### src/rtl/pipe_stage_register_if.sv
// Handshake and data bundle for one pipeline stage boundary.
// The upstream/hazard/downstream side drives through the master modport,
// and the stage register itself sits on the slave modport.
interface pipe_stage_register_if #(
    parameter int DATA_W = 96,
    parameter int CTRL_W = 16,
    parameter int CNT_W  = 16
);
    logic              in_valid;
    logic              in_ready;
    logic [DATA_W-1:0] in_data;
    logic [CTRL_W-1:0] in_ctrl;
    logic              in_stall;
    logic              in_flush;
    logic              out_valid;
    logic              out_ready;
    logic [DATA_W-1:0] out_data;
    logic [CTRL_W-1:0] out_ctrl;
    logic [CNT_W-1:0]  out_stall_cnt;

    modport master (
        output in_valid, in_data, in_ctrl, in_stall, in_flush, out_ready,
        input  in_ready, out_valid, out_data, out_ctrl, out_stall_cnt
    );

    modport slave (
        input  in_valid, in_data, in_ctrl, in_stall, in_flush, out_ready,
        output in_ready, out_valid, out_data, out_ctrl, out_stall_cnt
    );
endinterface

### src/rtl/pipe_stage_register.sv
// Generic pipeline stage register: one cycle of latency, valid/ready
// handshake, synchronous flush, bubble-or-hold stall behaviour and a
// saturating stall-cycle counter.
// Optional feature: define PIPE_SKID_EN to add a one-entry skid buffer so
// that out_ready no longer reaches in_ready combinationally.
module pipe_stage_register #(
    parameter int DATA_W          = 96,
    parameter int CTRL_W          = 16,
    parameter int BUBBLE_ON_STALL = 1,
    parameter int CNT_W           = 16
) (
    input logic                  clk,
    input logic                  reset,
    pipe_stage_register_if.slave bus
);
    localparam logic [CNT_W-1:0] CNT_MAX = '1;

    // Counter increment that sticks at the all-ones value.
    function automatic logic [CNT_W-1:0] sat_inc(input logic [CNT_W-1:0] c);
        return (c == CNT_MAX) ? c : c + CNT_W'(1);
    endfunction

    // Control value left behind when the main entry leaves without a
    // replacement: zeroed in bubble mode, kept as-is in hold mode.
    function automatic logic [CTRL_W-1:0] vacate_ctrl(input logic [CTRL_W-1:0] c);
        return (BUBBLE_ON_STALL != 0) ? '0 : c;
    endfunction

    logic              v_q, v_d;
    logic [DATA_W-1:0] data_q, data_d;
    logic [CTRL_W-1:0] ctrl_q, ctrl_d;
    logic [CNT_W-1:0]  cnt_q, cnt_d;
    logic              in_ready;
    logic              transfer;
    logic              consume;
`ifdef PIPE_SKID_EN
    logic              sv_q, sv_d;
    logic [DATA_W-1:0] sdata_q, sdata_d;
    logic [CTRL_W-1:0] sctrl_q, sctrl_d;
`endif

    // Acceptance depends only on stall/flush and on whether there is room.
`ifdef PIPE_SKID_EN
    assign in_ready = !sv_q && !bus.in_stall && !bus.in_flush;
`else
    assign in_ready = !bus.in_flush && !bus.in_stall && (!v_q || bus.out_ready);
`endif
    assign transfer = bus.in_valid && in_ready;
    assign consume  = v_q && bus.out_ready;

    // Next-state for the entry (or entries); flush beats stall beats normal.
    // transfer is already zero under stall or flush, so the stall case
    // only differs from normal by vacating an empty/consumed main entry.
    always_comb begin
        v_d    = v_q;
        data_d = data_q;
        ctrl_d = ctrl_q;
`ifdef PIPE_SKID_EN
        sv_d    = sv_q;
        sdata_d = sdata_q;
        sctrl_d = sctrl_q;
`endif
        if (bus.in_flush) begin
            v_d    = 1'b0;
            ctrl_d = '0;
`ifdef PIPE_SKID_EN
            sv_d    = 1'b0;
            sctrl_d = '0;
`endif
        end else if (!v_q || consume) begin
`ifdef PIPE_SKID_EN
            if (sv_q) begin
                // Older skid entry advances first to keep ordering.
                v_d    = 1'b1;
                data_d = sdata_q;
                ctrl_d = sctrl_q;
                sv_d   = 1'b0;
            end else
`endif
            if (transfer) begin
                v_d    = 1'b1;
                data_d = bus.in_data;
                ctrl_d = bus.in_ctrl;
            end else if (consume || bus.in_stall) begin
                v_d    = 1'b0;
                ctrl_d = vacate_ctrl(ctrl_q);
            end
        end else begin
`ifdef PIPE_SKID_EN
            // Main entry is stuck downstream: park the new arrival.
            if (transfer) begin
                sv_d    = 1'b1;
                sdata_d = bus.in_data;
                sctrl_d = bus.in_ctrl;
            end
`endif
        end
    end

    // Stall counter keeps counting through flush; only reset clears it.
    always_comb begin
        cnt_d = bus.in_stall ? sat_inc(cnt_q) : cnt_q;
    end

    // State registers with synchronous active-high reset.
    always_ff @(posedge clk) begin
        if (reset) begin
            v_q    <= 1'b0;
            data_q <= '0;
            ctrl_q <= '0;
            cnt_q  <= '0;
`ifdef PIPE_SKID_EN
            sv_q    <= 1'b0;
            sdata_q <= '0;
            sctrl_q <= '0;
`endif
        end else begin
            v_q    <= v_d;
            data_q <= data_d;
            ctrl_q <= ctrl_d;
            cnt_q  <= cnt_d;
`ifdef PIPE_SKID_EN
            sv_q    <= sv_d;
            sdata_q <= sdata_d;
            sctrl_q <= sctrl_d;
`endif
        end
    end

    assign bus.in_ready      = in_ready;
    assign bus.out_valid     = v_q;
    assign bus.out_data      = data_q;
    assign bus.out_ctrl      = ctrl_q;
    assign bus.out_stall_cnt = cnt_q;
endmodule

### src/flat_wrapper.sv
// flat-port wrapper written by rule: the top's interface ports become plain ports
module pipe_stage_register_flat 
#(
    parameter int DATA_W          = 96,
    parameter int CTRL_W          = 16,
    parameter int BUBBLE_ON_STALL = 1,
    parameter int CNT_W           = 16
)
  (clk, reset, bus_in_valid, bus_in_data, bus_in_ctrl, bus_in_stall, bus_in_flush, bus_out_ready, bus_in_ready, bus_out_valid, bus_out_data, bus_out_ctrl, bus_out_stall_cnt);
  pipe_stage_register_if #(.DATA_W(DATA_W), .CTRL_W(CTRL_W), .CNT_W(CNT_W)) bus_i ();
  input logic clk;
  input logic reset;
  input wire logic [$bits(bus_i.in_valid)-1:0] bus_in_valid;
  input wire logic [$bits(bus_i.in_data)-1:0] bus_in_data;
  input wire logic [$bits(bus_i.in_ctrl)-1:0] bus_in_ctrl;
  input wire logic [$bits(bus_i.in_stall)-1:0] bus_in_stall;
  input wire logic [$bits(bus_i.in_flush)-1:0] bus_in_flush;
  input wire logic [$bits(bus_i.out_ready)-1:0] bus_out_ready;
  output wire logic [$bits(bus_i.in_ready)-1:0] bus_in_ready;
  output wire logic [$bits(bus_i.out_valid)-1:0] bus_out_valid;
  output wire logic [$bits(bus_i.out_data)-1:0] bus_out_data;
  output wire logic [$bits(bus_i.out_ctrl)-1:0] bus_out_ctrl;
  output wire logic [$bits(bus_i.out_stall_cnt)-1:0] bus_out_stall_cnt;
  assign bus_i.in_valid = bus_in_valid;
  assign bus_i.in_data = bus_in_data;
  assign bus_i.in_ctrl = bus_in_ctrl;
  assign bus_i.in_stall = bus_in_stall;
  assign bus_i.in_flush = bus_in_flush;
  assign bus_i.out_ready = bus_out_ready;
  assign bus_in_ready = bus_i.in_ready;
  assign bus_out_valid = bus_i.out_valid;
  assign bus_out_data = bus_i.out_data;
  assign bus_out_ctrl = bus_i.out_ctrl;
  assign bus_out_stall_cnt = bus_i.out_stall_cnt;
  pipe_stage_register #(.DATA_W(DATA_W), .CTRL_W(CTRL_W), .BUBBLE_ON_STALL(BUBBLE_ON_STALL), .CNT_W(CNT_W)) u_core (.clk(clk), .reset(reset), .bus(bus_i));
endmodule
### config.mk
export PLATFORM = ihp-sg13g2
export DESIGN_NAME = pipe_stage_register_flat
export DESIGN_NICKNAME = d
export VERILOG_FILES = /design/src/rtl/pipe_stage_register_if.sv /design/src/rtl/pipe_stage_register.sv /design/src/flat_wrapper.sv
export SDC_FILE = /design/constraint.sdc
export NUM_CORES = 1
export LEC_CHECK = 0
export BUFFER_PORTS_ARGS = -buffer_cell sg13g2_buf_4
export CAP_MARGIN = 20
export CORE_ASPECT_RATIO = 1.1
export CORE_MARGIN = 35
export CORE_UTILIZATION = 35
export DETAILED_ROUTE_END_ITERATION = 6
export PLACE_DENSITY_LB_ADDON = 0.1
export SKIP_LAST_GASP = 1
export SYNTH_ARGS = -nofsm -noshare
export SYNTH_HDL_FRONTEND = slang
export SYNTH_SLANG_ARGS = --single-unit
export TNS_END_PERCENT = 100
### constraint.sdc
create_clock -name clk -period 2.2 [get_ports clk]
set_clock_uncertainty 0.2 [all_clocks]
set_input_delay 0.44 -clock clk [delete_from_list [all_inputs] [get_ports clk]]
set_output_delay 0.44 -clock clk [all_outputs]
set_load 0.02 [all_outputs]
==> results by group, run 1 <==
Die
  – Core area: 28500 um2
  – Starting density of the core: 36.3%
  – Die Width: 234 um
  – Die area: 58500 um2
  – Die H: 250 um
  – Io pins: 248
  – Std-Cell Rows: 46
  – Num tapcells: 0

Pwr
  – Sw power: 1.07 mW
  – Total chip power: 6.67 mW
  – Switching Share: 16.0%
  – Flop pwr share: 49.2%
  – Clock Power Share: 45.2%
  – Pwr/cell area: 409 nW/um2
  – Worst IR Drop VDD: 0.00510 V
  – Leakage: 875 nW
  – P_int: 5.60 mW
  – Comb power frac: 5.6%

GRT
  – Vias in the first global route: 5489
  – GR Util All Layers: 6.76%
  – Initial antenna violation count: 0
  – First-pass GRT wire length: 42900 um
  – GRT Residual Overflow: 0
  – Largest net degree at the start of global routing: 17

Drt
  – Vias: 5123
  – WL Metal4: 355 um
  – Initial detailed-routing violation count: 220
  – Vias/cell: 4.92
  – # DRC: 0
  – Routed Antenna Nets: 0
  – Post-Route WL: 29900 um
  – WL/cell: 28.7 um
  – Metal2 wire length: 16000 um
  – Metal3 WL: 13500 um
  – DRT Pass-1 Iters: 4

Clock network
  – H-tree depth: 5
  – CTS Hold Bufs: 0
  – Max Buffers Root-to-Sink: 3
  – Total clock sinks: 129
  – TritonCTS clock tree: built
  – Total CTS buffers: 49
  – Setup Fix Bufs, Post-CTS: 0
  – Post-CTS Resized: 0
  – Worst skew pair latency: 370 ps
  – Clk slew on worst S/H paths: 20 ps
  – Root Driver: buf_8

Placed design
  – Buffers on Ports: 247
  – Cells after DPL: 991
  – Placed cell areas: 14800 um2
  – Half-perimeter wire length after placement: 25100 um
  – Final Wtd Congestion: 0.566
  – DP Worst Slack: 410 ps

Synth
  – Syn. warnings: 1
  – Post-synth top flop: dfrbpq_1
  – Sequential element share of the synthesized area: 61.1%
  – Post-Syn Area: 10300 um2
  – Syn Area/Cell: 17.4 um2
  – Synthesized instance count: 595
  – Synth unique cells: 31
  – #FFs+latches synth: 129

STA
  – Max frequency: 608 MHz
  – Final period util: 74.7%
  – Slew Limit Headroom: 86.8%
  – Max-slew violations: 0
  – Pins over their fanout limit: 1
  – Final worst slack: 556 ps
  – Setup TNS: 0 ps
  – Setup violations, final: 0
  – Fin. Hold Viols: 0
  – RSZ-0062 raised after global routing: false
  – Post-route minimum period: 1640 ps
  – Slew @ Worst Pin: 332 ps

Critical path
  – Critical path class: reg -> reg
  – Critical Path AT: 1660 ps
  – Worst path required time: 2220 ps
  – Worst Path Max Fanout: 8
  – Worst setup SP type: register
  – Crit end category: register

Layout
  – Fin nets: 1160
  – Finished Layout Cells: 1041
  – Fraction of layout cells with a size suffix above 1: 30.0%
  – Syn-to-layout area delta: 57.9%
  – Post-route cell area: 16300 um2
  – # diodes: 0

Run
  – Max-Cap Viols: 0

Hold path
  – Worst Hold Class: in -> reg

Run status
  – Failing checks: max-fanout violations
  – Status: complete, but fails checks
## path summary, 6_finish.rpt
kind,from,endpoint,slack (ps),cells past startpoint
worst max-delay path,u_core.bus.out_stall_cnt[7]$_SDFFE_PP0P_,u_core.bus.out_stall_cnt[3]$_SDFFE_PP0P_,560,5
worst min-delay path,reset,u_core.bus.out_data[13]$_SDFFE_PP0P_,40,2
worst max register to register,u_core.bus.out_stall_cnt[7]$_SDFFE_PP0P_,u_core.bus.out_stall_cnt[3]$_SDFFE_PP0P_,560,5
worst min register to register,u_core.bus.out_ctrl[15]$_SDFFE_PP0P_,u_core.bus.out_ctrl[15]$_SDFFE_PP0P_,90,2
## power groups by stage
stage	Combinational, mW	Clock, mW	Sequential, mW
after floorplan	0.117	0	3.33
after global placement	0.375	0	3.30
after detailed placement	0.375	0	3.30
after CTS	0.377	3.07	3.28
after global routing	0.410	3.19	3.28
final	0.372	3.02	3.28
## placed cells by master, fill, tap and decap left out, drive strengths merged, types with 2 or more instances in the layout
cell,netlist,routed
nand2b,2,2
inv,22,23
nor2b,3,3
nor3,7,7
dfrbpq,129,129
o21ai,23,23
and2,3,3
buf,45,362
nand3,9,9
a21oi,112,112
and4,5,5
and3,3,3
nand4,3,3
nand2,211,211
or3,4,4
tiehi,1,129
nor2,6,6
mux2,2,2
## synthesized netlist by cell type, types with 5 or more instances
cell type  instances  area share (%)
a21oi_1          109             9.6
and4_1             5            0.70
buf_1             15             1.1
buf_2             18             1.6
buf_8              9             2.1
dfrbpq_1         129              61
inv_1             22             1.2
nand2_1          210              15
nand3_1            9            0.79
nor2_1             6            0.42
nor3_1             5            0.44
o21ai_1           23             2.0
## flip-flops by register name, indices dropped and copies added (netlist names)
register                  count
u_core.bus.out_data          96
u_core.bus.out_ctrl          16
u_core.bus.out_stall_cnt     16
u_core.bus.out_valid          1
## per-layer routing
layer	GRT usage (%)	vias to the layer above	share of wire (%)
Metal5	0	-	0
Metal4	0	0	1.2
Metal3	10.8	30	45
Metal2	16.8	2281	54
Metal1	-	2812	-
## area by class of cell
class | count | area [um2]
Tie cell | 129 | 936
Clock buffer | 49 | 1500
Inverter | 22 | 120
Sequential cell | 129 | 6320
Clock inverter | 1 | 5.44
Timing Repair Buffer | 313 | 4070
Fill cell | 1609 | 12100
Multi-Input combinational cell | 398 | 3370
## through the flow
step | hold WS (ps) | util [%]
CTS | 15.1 | 57.4
detailed placement | 79.7 | 52.1
finish | 37.0 | 57.4
floorplan | 121 | -
global route | 12.2 | 57.4
global placement | 75.8 | 52.1
## worst max-delay path, cell delays in order (launching register included)
cell      delay [ps]
dfrbpq_1         250
nand4_1          320
nor3_2           300
buf_2            210
a21oi_2           80
nor3_1           130
## kinds of logic (layout without fill, tap and decap cells)
family / count (synthesis) / in the layout / share of synthesized area (%)
flip-flops: 129 / 129 / 61.1
AND/OR/NAND/NOR: 259 / 259 / 19.9
buffers and inverters: 67 / 385 / 6.26
multiplexers: 2 / 2 / 0.351
other: 1 / 129 / 0.0702
AO/OA/AOI/OAI: 137 / 137 / 12.3
Note: power is estimated with default switching activity, not from simulation.
==> run 2: changes to the inputs <==
Clock period 2.2 ns to 1.6 ns, I/O delays scaled along.
==> run 2 against run 1 <==
The run still ends with max-fanout violations unresolved; worst setup slack lost 410 ps; non-clock buffer count grew 118; via count grew 9.2%; register-to-register slack lost 310 ps; utilization grew 6.8 points; clock power grew 37%; cell count grew 11%; global-route usage grew 0.51 points; largest cell class unchanged.
==> results by group, run 2 (synthesis results as in run 1) <==
GRT
  – Vias in the first global route: 6069 (+11%)
  – Largest net degree at the start of global routing: 17 (unchanged)
  – Initial antenna violation count: 0 (unchanged)
  – GR Util All Layers: 7.27% (+0.51 points)
  – GRT Residual Overflow: 0 (unchanged)
  – First-pass GRT wire length: 46700 um (+9.0%)

Layout
  – Fraction of layout cells with a size suffix above 1: 27.4% (-2.6 points)
  – Max reg flops: 96 (unchanged)
  – # diodes: 0 (unchanged)
  – Most frequent cells in the layout: 248 x buf_4, 210 x nand2_1, 129 x dfrbpq_1, 129 x tiehi, 112 x dlygate4sd3_1
  – Commonest non-fill, non-tap cell in the layout: buf_4
  – Fin nets: 1278 (+10%)
  – Syn-to-layout area delta: 76.7%

STA
  – Max-slew violations: 0 (unchanged)
  – Setup violations, final: 0 (unchanged)
  – Post-route minimum period: 1460 ps
  – RSZ-0062 raised after global routing: false
  – Max frequency: 687 MHz
  – Final period util: 91.0%
  – Pins over their fanout limit: 1 (unchanged)
  – Final worst slack: 145 ps (-411 ps)
  – Fin. Hold Viols: 0 (unchanged)
  – Slew @ Worst Pin: 230 ps (-101 ps)
  – Slew Limit Headroom: 90.8% (+4.0 points)
  – Setup TNS: 0 ps (unchanged)

Die
  – Std-Cell Rows: 46 (unchanged)
  – Starting density of the core: 36.3% (unchanged)
  – Core area: 28500 um2 (unchanged)
  – Num tapcells: 0 (unchanged)
  – Die Width: 234 um (unchanged)
  – Io pins: 248 (unchanged)
  – Die H: 250 um (unchanged)
  – Die area: 58500 um2 (unchanged)

Clock network
  – TritonCTS clock tree: built
  – H-tree depth: 5 (unchanged)
  – Total clock sinks: 129 (unchanged)
  – Clk slew on worst S/H paths: 20 ps (about the same)
  – Worst skew pair latency: 370 ps (about the same)
  – Max Buffers Root-to-Sink: 3 (unchanged)
  – Total CTS buffers: 49 (unchanged)
  – Root Driver: buf_8

Pwr
  – Pwr/cell area: 513 nW/um2 (+26%)
  – Leakage: 809 nW (-7.6%)
  – Worst IR Drop VDD: 0.00792 V (+55%)

Critical path
  – Worst Path Max Fanout: 3 (-5)
  – Worst path required time: 1080 ps (-1140 ps)
  – Worst setup SP type: register
  – R2R Path Start: u_core.bus.out_stall_cnt[7]$_SDFFE_PP0P_
  – Critical path class: reg -> out
  – Crit end category: output pin
  – Crit-path leading delay family: flip-flops
  – Critical Path AT: 940 ps (-720 ps)
  – Worst r2r dst: u_core.bus.out_stall_cnt[3]$_SDFFE_PP0P_
  – Worst path slowest cell: dfrbpq_1
  – CP bufs+invs: 2 (+1)
  – Reg-to-reg setup timing slack: 250 ps (-310 ps)
  – Crit path cell chain: nand2b_1, buf_1, and2_1, buf_4
  – Reg2reg path depth: 5 (unchanged)
  – Critical Path Max Stage Delay: 200 ps (-120 ps)

Hold path
  – Hold path cells: 3 (+1)
  – Worst Hold Class: in -> reg
  – WHS Endpoint: u_core.bus.out_valid$_SDFFE_PP0P_
  – HP Start: bus_in_flush

Drt
  – Vias: 5596 (+9.2%)
  – Routed Antenna Nets: 0 (unchanged)
  – Initial detailed-routing violation count: 265 (+20%)
  – # DRC: 0 (unchanged)
  – Post-Route WL: 32500 um (+8.6%)
  – Vias/cell: 4.83 (-1.9%)
  – DRT Pass-1 Iters: 4 (unchanged)
  – WL/cell: 28.0 um (-2.5%)

Placed design
  – DP Worst Slack: 89.9 ps (-320 ps)
  – Buffers on Ports: 247 (unchanged)
  – Final Wtd Congestion: 0.568 (+0.26%)
  – Half-perimeter wire length after placement: 25400 um (+1.3%)

Run
  – Max-Cap Viols: 0 (unchanged)

Run status
  – Failing checks: max-fanout violations
  – Status: complete, but fails checks
## run 2: per-stage QoR
stage | hold WS, ps | cells | power, mW | util, % | area, um2
floorplan | 121 | 723 | 4.74 | - | 11300
global placement | 73.1 | 996 | 5.06 | 52.4 | 14900
detailed placement | 78.4 | 997 | 5.07 | 52.5 | 14900
CTS | 17.7 | 1159 | 9.42 | 64.2 | 18300
global route | 17.4 | 1159 | 9.65 | 64.2 | 18300
finish | 14.8 | 1159 | 9.37 | 64.2 | 18300
## run 2: layout make-up
type	count	area, um2
fillers	1411	10200
inverters	22	120
clock buffers	49	1500
tie cells	129	936
flip-flops and latches	129	6320
clock inverters	1	5.44
multi-input cells	398	3370
repair buffers	431	6020
## run 2: tightest hold or removal path: cells and delay by family
kind / cells / cell delay [ps]
buffers and inverters: 1 / 70
AO/OA/AOI/OAI: 1 / 40
AND/OR/NAND/NOR: 1 / 110
## run 2: timing repair
item,in CTS,in global routing
hold endpoints to repair,112,0
resized for setup,0,0
setup buffers,0,0
hold buffers,112,0
## run 2: where the power goes
part / internal [mW] / switching [mW] / total (mW)
logic: 0.418 / 0.294 / 0.712
registers: 4.48 / 0.0297 / 4.51
clock network: 2.96 / 1.19 / 4.15
total: 7.86 / 1.51 / 9.37
## run 2: worst max-delay path by stage
stage	start	to	slack (ps)	depth (start not counted)
after global routing	u_core.bus.out_valid$_SDFFE_PP0P_	bus_in_ready	70	4
after floorplan	bus_in_stall	u_core.bus.out_stall_cnt[12]$_SDFFE_PP0P_	270	6
after CTS	u_core.bus.out_valid$_SDFFE_PP0P_	bus_in_ready	120	4
after global placement	bus_in_stall	u_core.bus.out_data[21]$_SDFFE_PP0P_	120	7
after detailed placement	bus_in_stall	u_core.bus.out_data[37]$_SDFFE_PP0P_	90	8
final	u_core.bus.out_valid$_SDFFE_PP0P_	bus_in_ready	140	4
## run 2: per-layer routing
metal,wire length (um),track usage [%],up-vias
Metal2,18300,18.8,2495
Metal5,0,0,-
Metal4,400,0,0
Metal3,13800,11.1,41
Metal1,-,-,3060
==> run 3: changes to the inputs <==
Settings changed: CORE_UTILIZATION 35 to 40, CTS_BUF_LIST set to sg13g2_buf_8 sg13g2_buf_16.
==> run 3 against run 2 <==
The run still ends with max-fanout violations unresolved; highest routed layer unchanged; largest cell class unchanged; global-route usage is 0.95 points higher; via count is 4.7% higher; flip-flop and latch count stayed put; maximum frequency is 1.9% lower; sequential share of layout area is 0.17 points lower; count of clock-buffer cells in the layout stayed put; worst setup slack worse by 28 ps.
==> results by group, run 3 (synthesis results as in run 1) <==
Run status
  – Status: complete, but fails checks
  – Failing checks: max-fanout violations

Die
  – Core area: 24900 um2 (-13%)
  – Num tapcells: 0 (unchanged)
  – Die Width: 223 um (-4.5%)
  – Io pins: 248 (unchanged)
  – Die area: 53300 um2 (-9.0%)
  – Starting density of the core: 41.5% (+5.2 points)
  – Std-Cell Rows: 43 (-6.5%)
  – Die H: 239 um (-4.7%)

Clock network
  – Setup Fix Bufs, Post-CTS: 0 (unchanged)
  – Total CTS buffers: 49 (unchanged)
  – Clk slew on worst S/H paths: 20 ps (about the same)
  – TritonCTS clock tree: built
  – Max Buffers Root-to-Sink: 3 (unchanged)
  – Post-CTS Resized: 0 (unchanged)
  – H-tree depth: 5 (unchanged)
  – Total clock sinks: 129 (unchanged)
  – Root Driver: buf_8
  – Worst skew pair latency: 370 ps (about the same)

Hold path
  – Worst Hold Class: in -> reg
  – Hold path cells: 3 (unchanged)
  – HP Start: bus_in_flush

Layout
  – Fraction of layout cells with a size suffix above 1: 27.8% (+0.42 points)
  – Max reg flops: 96 (unchanged)
  – Fin nets: 1282 (+0.31%)
  – # diodes: 0 (unchanged)
  – Commonest non-fill, non-tap cell in the layout: buf_4
  – Most frequent cells in the layout: 254 x buf_4, 210 x nand2_1, 129 x dfrbpq_1, 129 x tiehi, 114 x dlygate4sd3_1
  – Syn-to-layout area delta: 77.6%

GRT
  – First-pass GRT wire length: 48600 um (+3.9%)
  – Vias in the first global route: 6081 (+0.20%)
  – Initial antenna violation count: 0 (unchanged)
  – GRT Residual Overflow: 0 (unchanged)
  – GR Util All Layers: 8.21% (+0.95 points)
  – Largest net degree at the start of global routing: 17 (unchanged)

Critical path
  – R2R Path Start: u_core.bus.out_valid$_SDFFE_PP0P_
  – Worst path slowest cell: buf_1
  – Worst path required time: 1630 ps (+550 ps)
  – Crit path cell chain: nand2b_1, nand3_1, buf_1, buf_1, buf_1, nand2_1, a21oi_1
  – Cell mode on critical path: buf_1
  – Crit end category: register
  – Reg2reg path depth: 7 (+2)
  – Crit path from: u_core.bus.out_valid$_SDFFE_PP0P_
  – Worst Path Max Fanout: 8 (+5)
  – Critical Path Max Stage Delay: 220 ps (+20 ps)
  – Critical path class: reg -> reg
  – Worst setup SP type: register
  – Critical Path AT: 1510 ps (+570 ps)

STA
  – RSZ-0062 raised after global routing: false
  – Slew Limit Headroom: 90.9% (+0.13 points)
  – Fin. Hold Viols: 0 (unchanged)
  – Final period util: 92.7% (+1.8 points)
  – Max frequency: 674 MHz (-1.9%)
  – Setup violations, final: 0 (unchanged)
  – Post-route minimum period: 1480 ps (+28.2 ps)
  – Pins over their fanout limit: 1 (unchanged)
  – Slew @ Worst Pin: 227 ps (-3.21 ps)
  – Final worst slack: 116 ps (-28.2 ps)
  – Setup TNS: 0 ps (unchanged)
  – Max-slew violations: 0 (unchanged)

Drt
  – DRT Pass-1 Iters: 4 (unchanged)
  – WL/cell: 28.7 um (+2.6%)
  – Routed Antenna Nets: 0 (unchanged)
  – Post-Route WL: 33400 um (+3.0%)
  – # DRC: 0 (unchanged)
  – Vias: 5859 (+4.7%)
  – Initial detailed-routing violation count: 278 (+4.9%)
  – Vias/cell: 5.04 (+4.3%)

Pwr
  – Pwr/cell area: 510 nW/um2 (-0.54%)
  – Comb power frac: 7.7% (about the same)
  – Switching Share: 16.1% (-0.082 points)
  – P_int: 7.86 mW (about the same)
  – Flop pwr share: 48.2% (about the same)
  – Sw power: 1.51 mW (-0.55%)
  – Clock Power Share: 44.1% (-0.2 points)
  – Worst IR Drop VDD: 0.0123 V (+55%)
  – Total chip power: 9.37 mW (about the same)
  – Leakage: 598 nW (-26%)

Placed design
  – Final Wtd Congestion: 0.593 (+4.5%)
  – Half-perimeter wire length after placement: 26000 um (+2.4%)
  – DP Worst Slack: 28.5 ps (-61.4 ps)
  – Buffers on Ports: 247 (unchanged)

Run
  – Max-Cap Viols: 0 (unchanged)
[run 3: metrics by stage]
step	hold slack, ps	util [%]	std cells	area (um2)
floorplan	121	-	723	11300
global placement	75.3	60.2	999	15000
detailed placement	79.7	60.2	999	15000
CTS	28.0	73.8	1163	18400
global route	39.1	73.8	1163	18400
finish	28.2	73.8	1163	18400
[run 3: worst paths after layout]
kind / endpoint / slack (ps)
worst min-delay path: u_core.bus.out_valid$_SDFFE_PP0P_ / 30
worst min register to register: u_core.bus.out_ctrl[15]$_SDFFE_PP0P_ / 90
worst max-delay path: u_core.bus.out_data[71]$_SDFFE_PP0P_ / 120
worst max register to register: u_core.bus.out_data[71]$_SDFFE_PP0P_ / 120
[run 3: critical path, delay by kind of cell, from the launching register on]
family / cells / cell delay, ps
AND/OR/NAND/NOR: 3 / 330
flip-flops: 1 / 210
AO/OA/AOI/OAI: 1 / 120
buffers and inverters: 3 / 500
[run 3: area by class of cell]
class                   instances  area (um2)
flip-flops and latches        129        6320
repair buffers                435        6110
tie cells                     129         936
inverters                      22         120
clock inverters                 1        5.44
clock buffers                  49        1500
multi-input cells             398        3370
fillers                      1041        6530
[run 3: power groups by stage]
stage	logic, mW	registers (mW)	clock network, mW
3_5_place_dp	0.529	4.54	0
2_1_floorplan	0.161	4.58	0
5_1_grt	0.779	4.51	4.36
4_1_cts	0.714	4.51	4.17
6_report	0.723	4.51	4.13
3_3_place_gp	0.521	4.54	0
[run 3: repair_timing]
action / 4_1_cts / 5_1_grt
hold buffers: 114 / 0
endpoints found under the hold margin: 114 / 0
endpoints found under the setup margin: 0 / 0
[run 3: layer usage]
| metal | vias to the layer above | GRT usage [%] | wire length [um] |
|---|---|---|---|
| Metal5 | - | 0 | 0 |
| Metal4 | 0 | 0.350 | 844 |
| Metal1 | 3066 | - | - |
| Metal2 | 2697 | 21.9 | 19100 |
| Metal3 | 96 | 11.7 | 13400 |
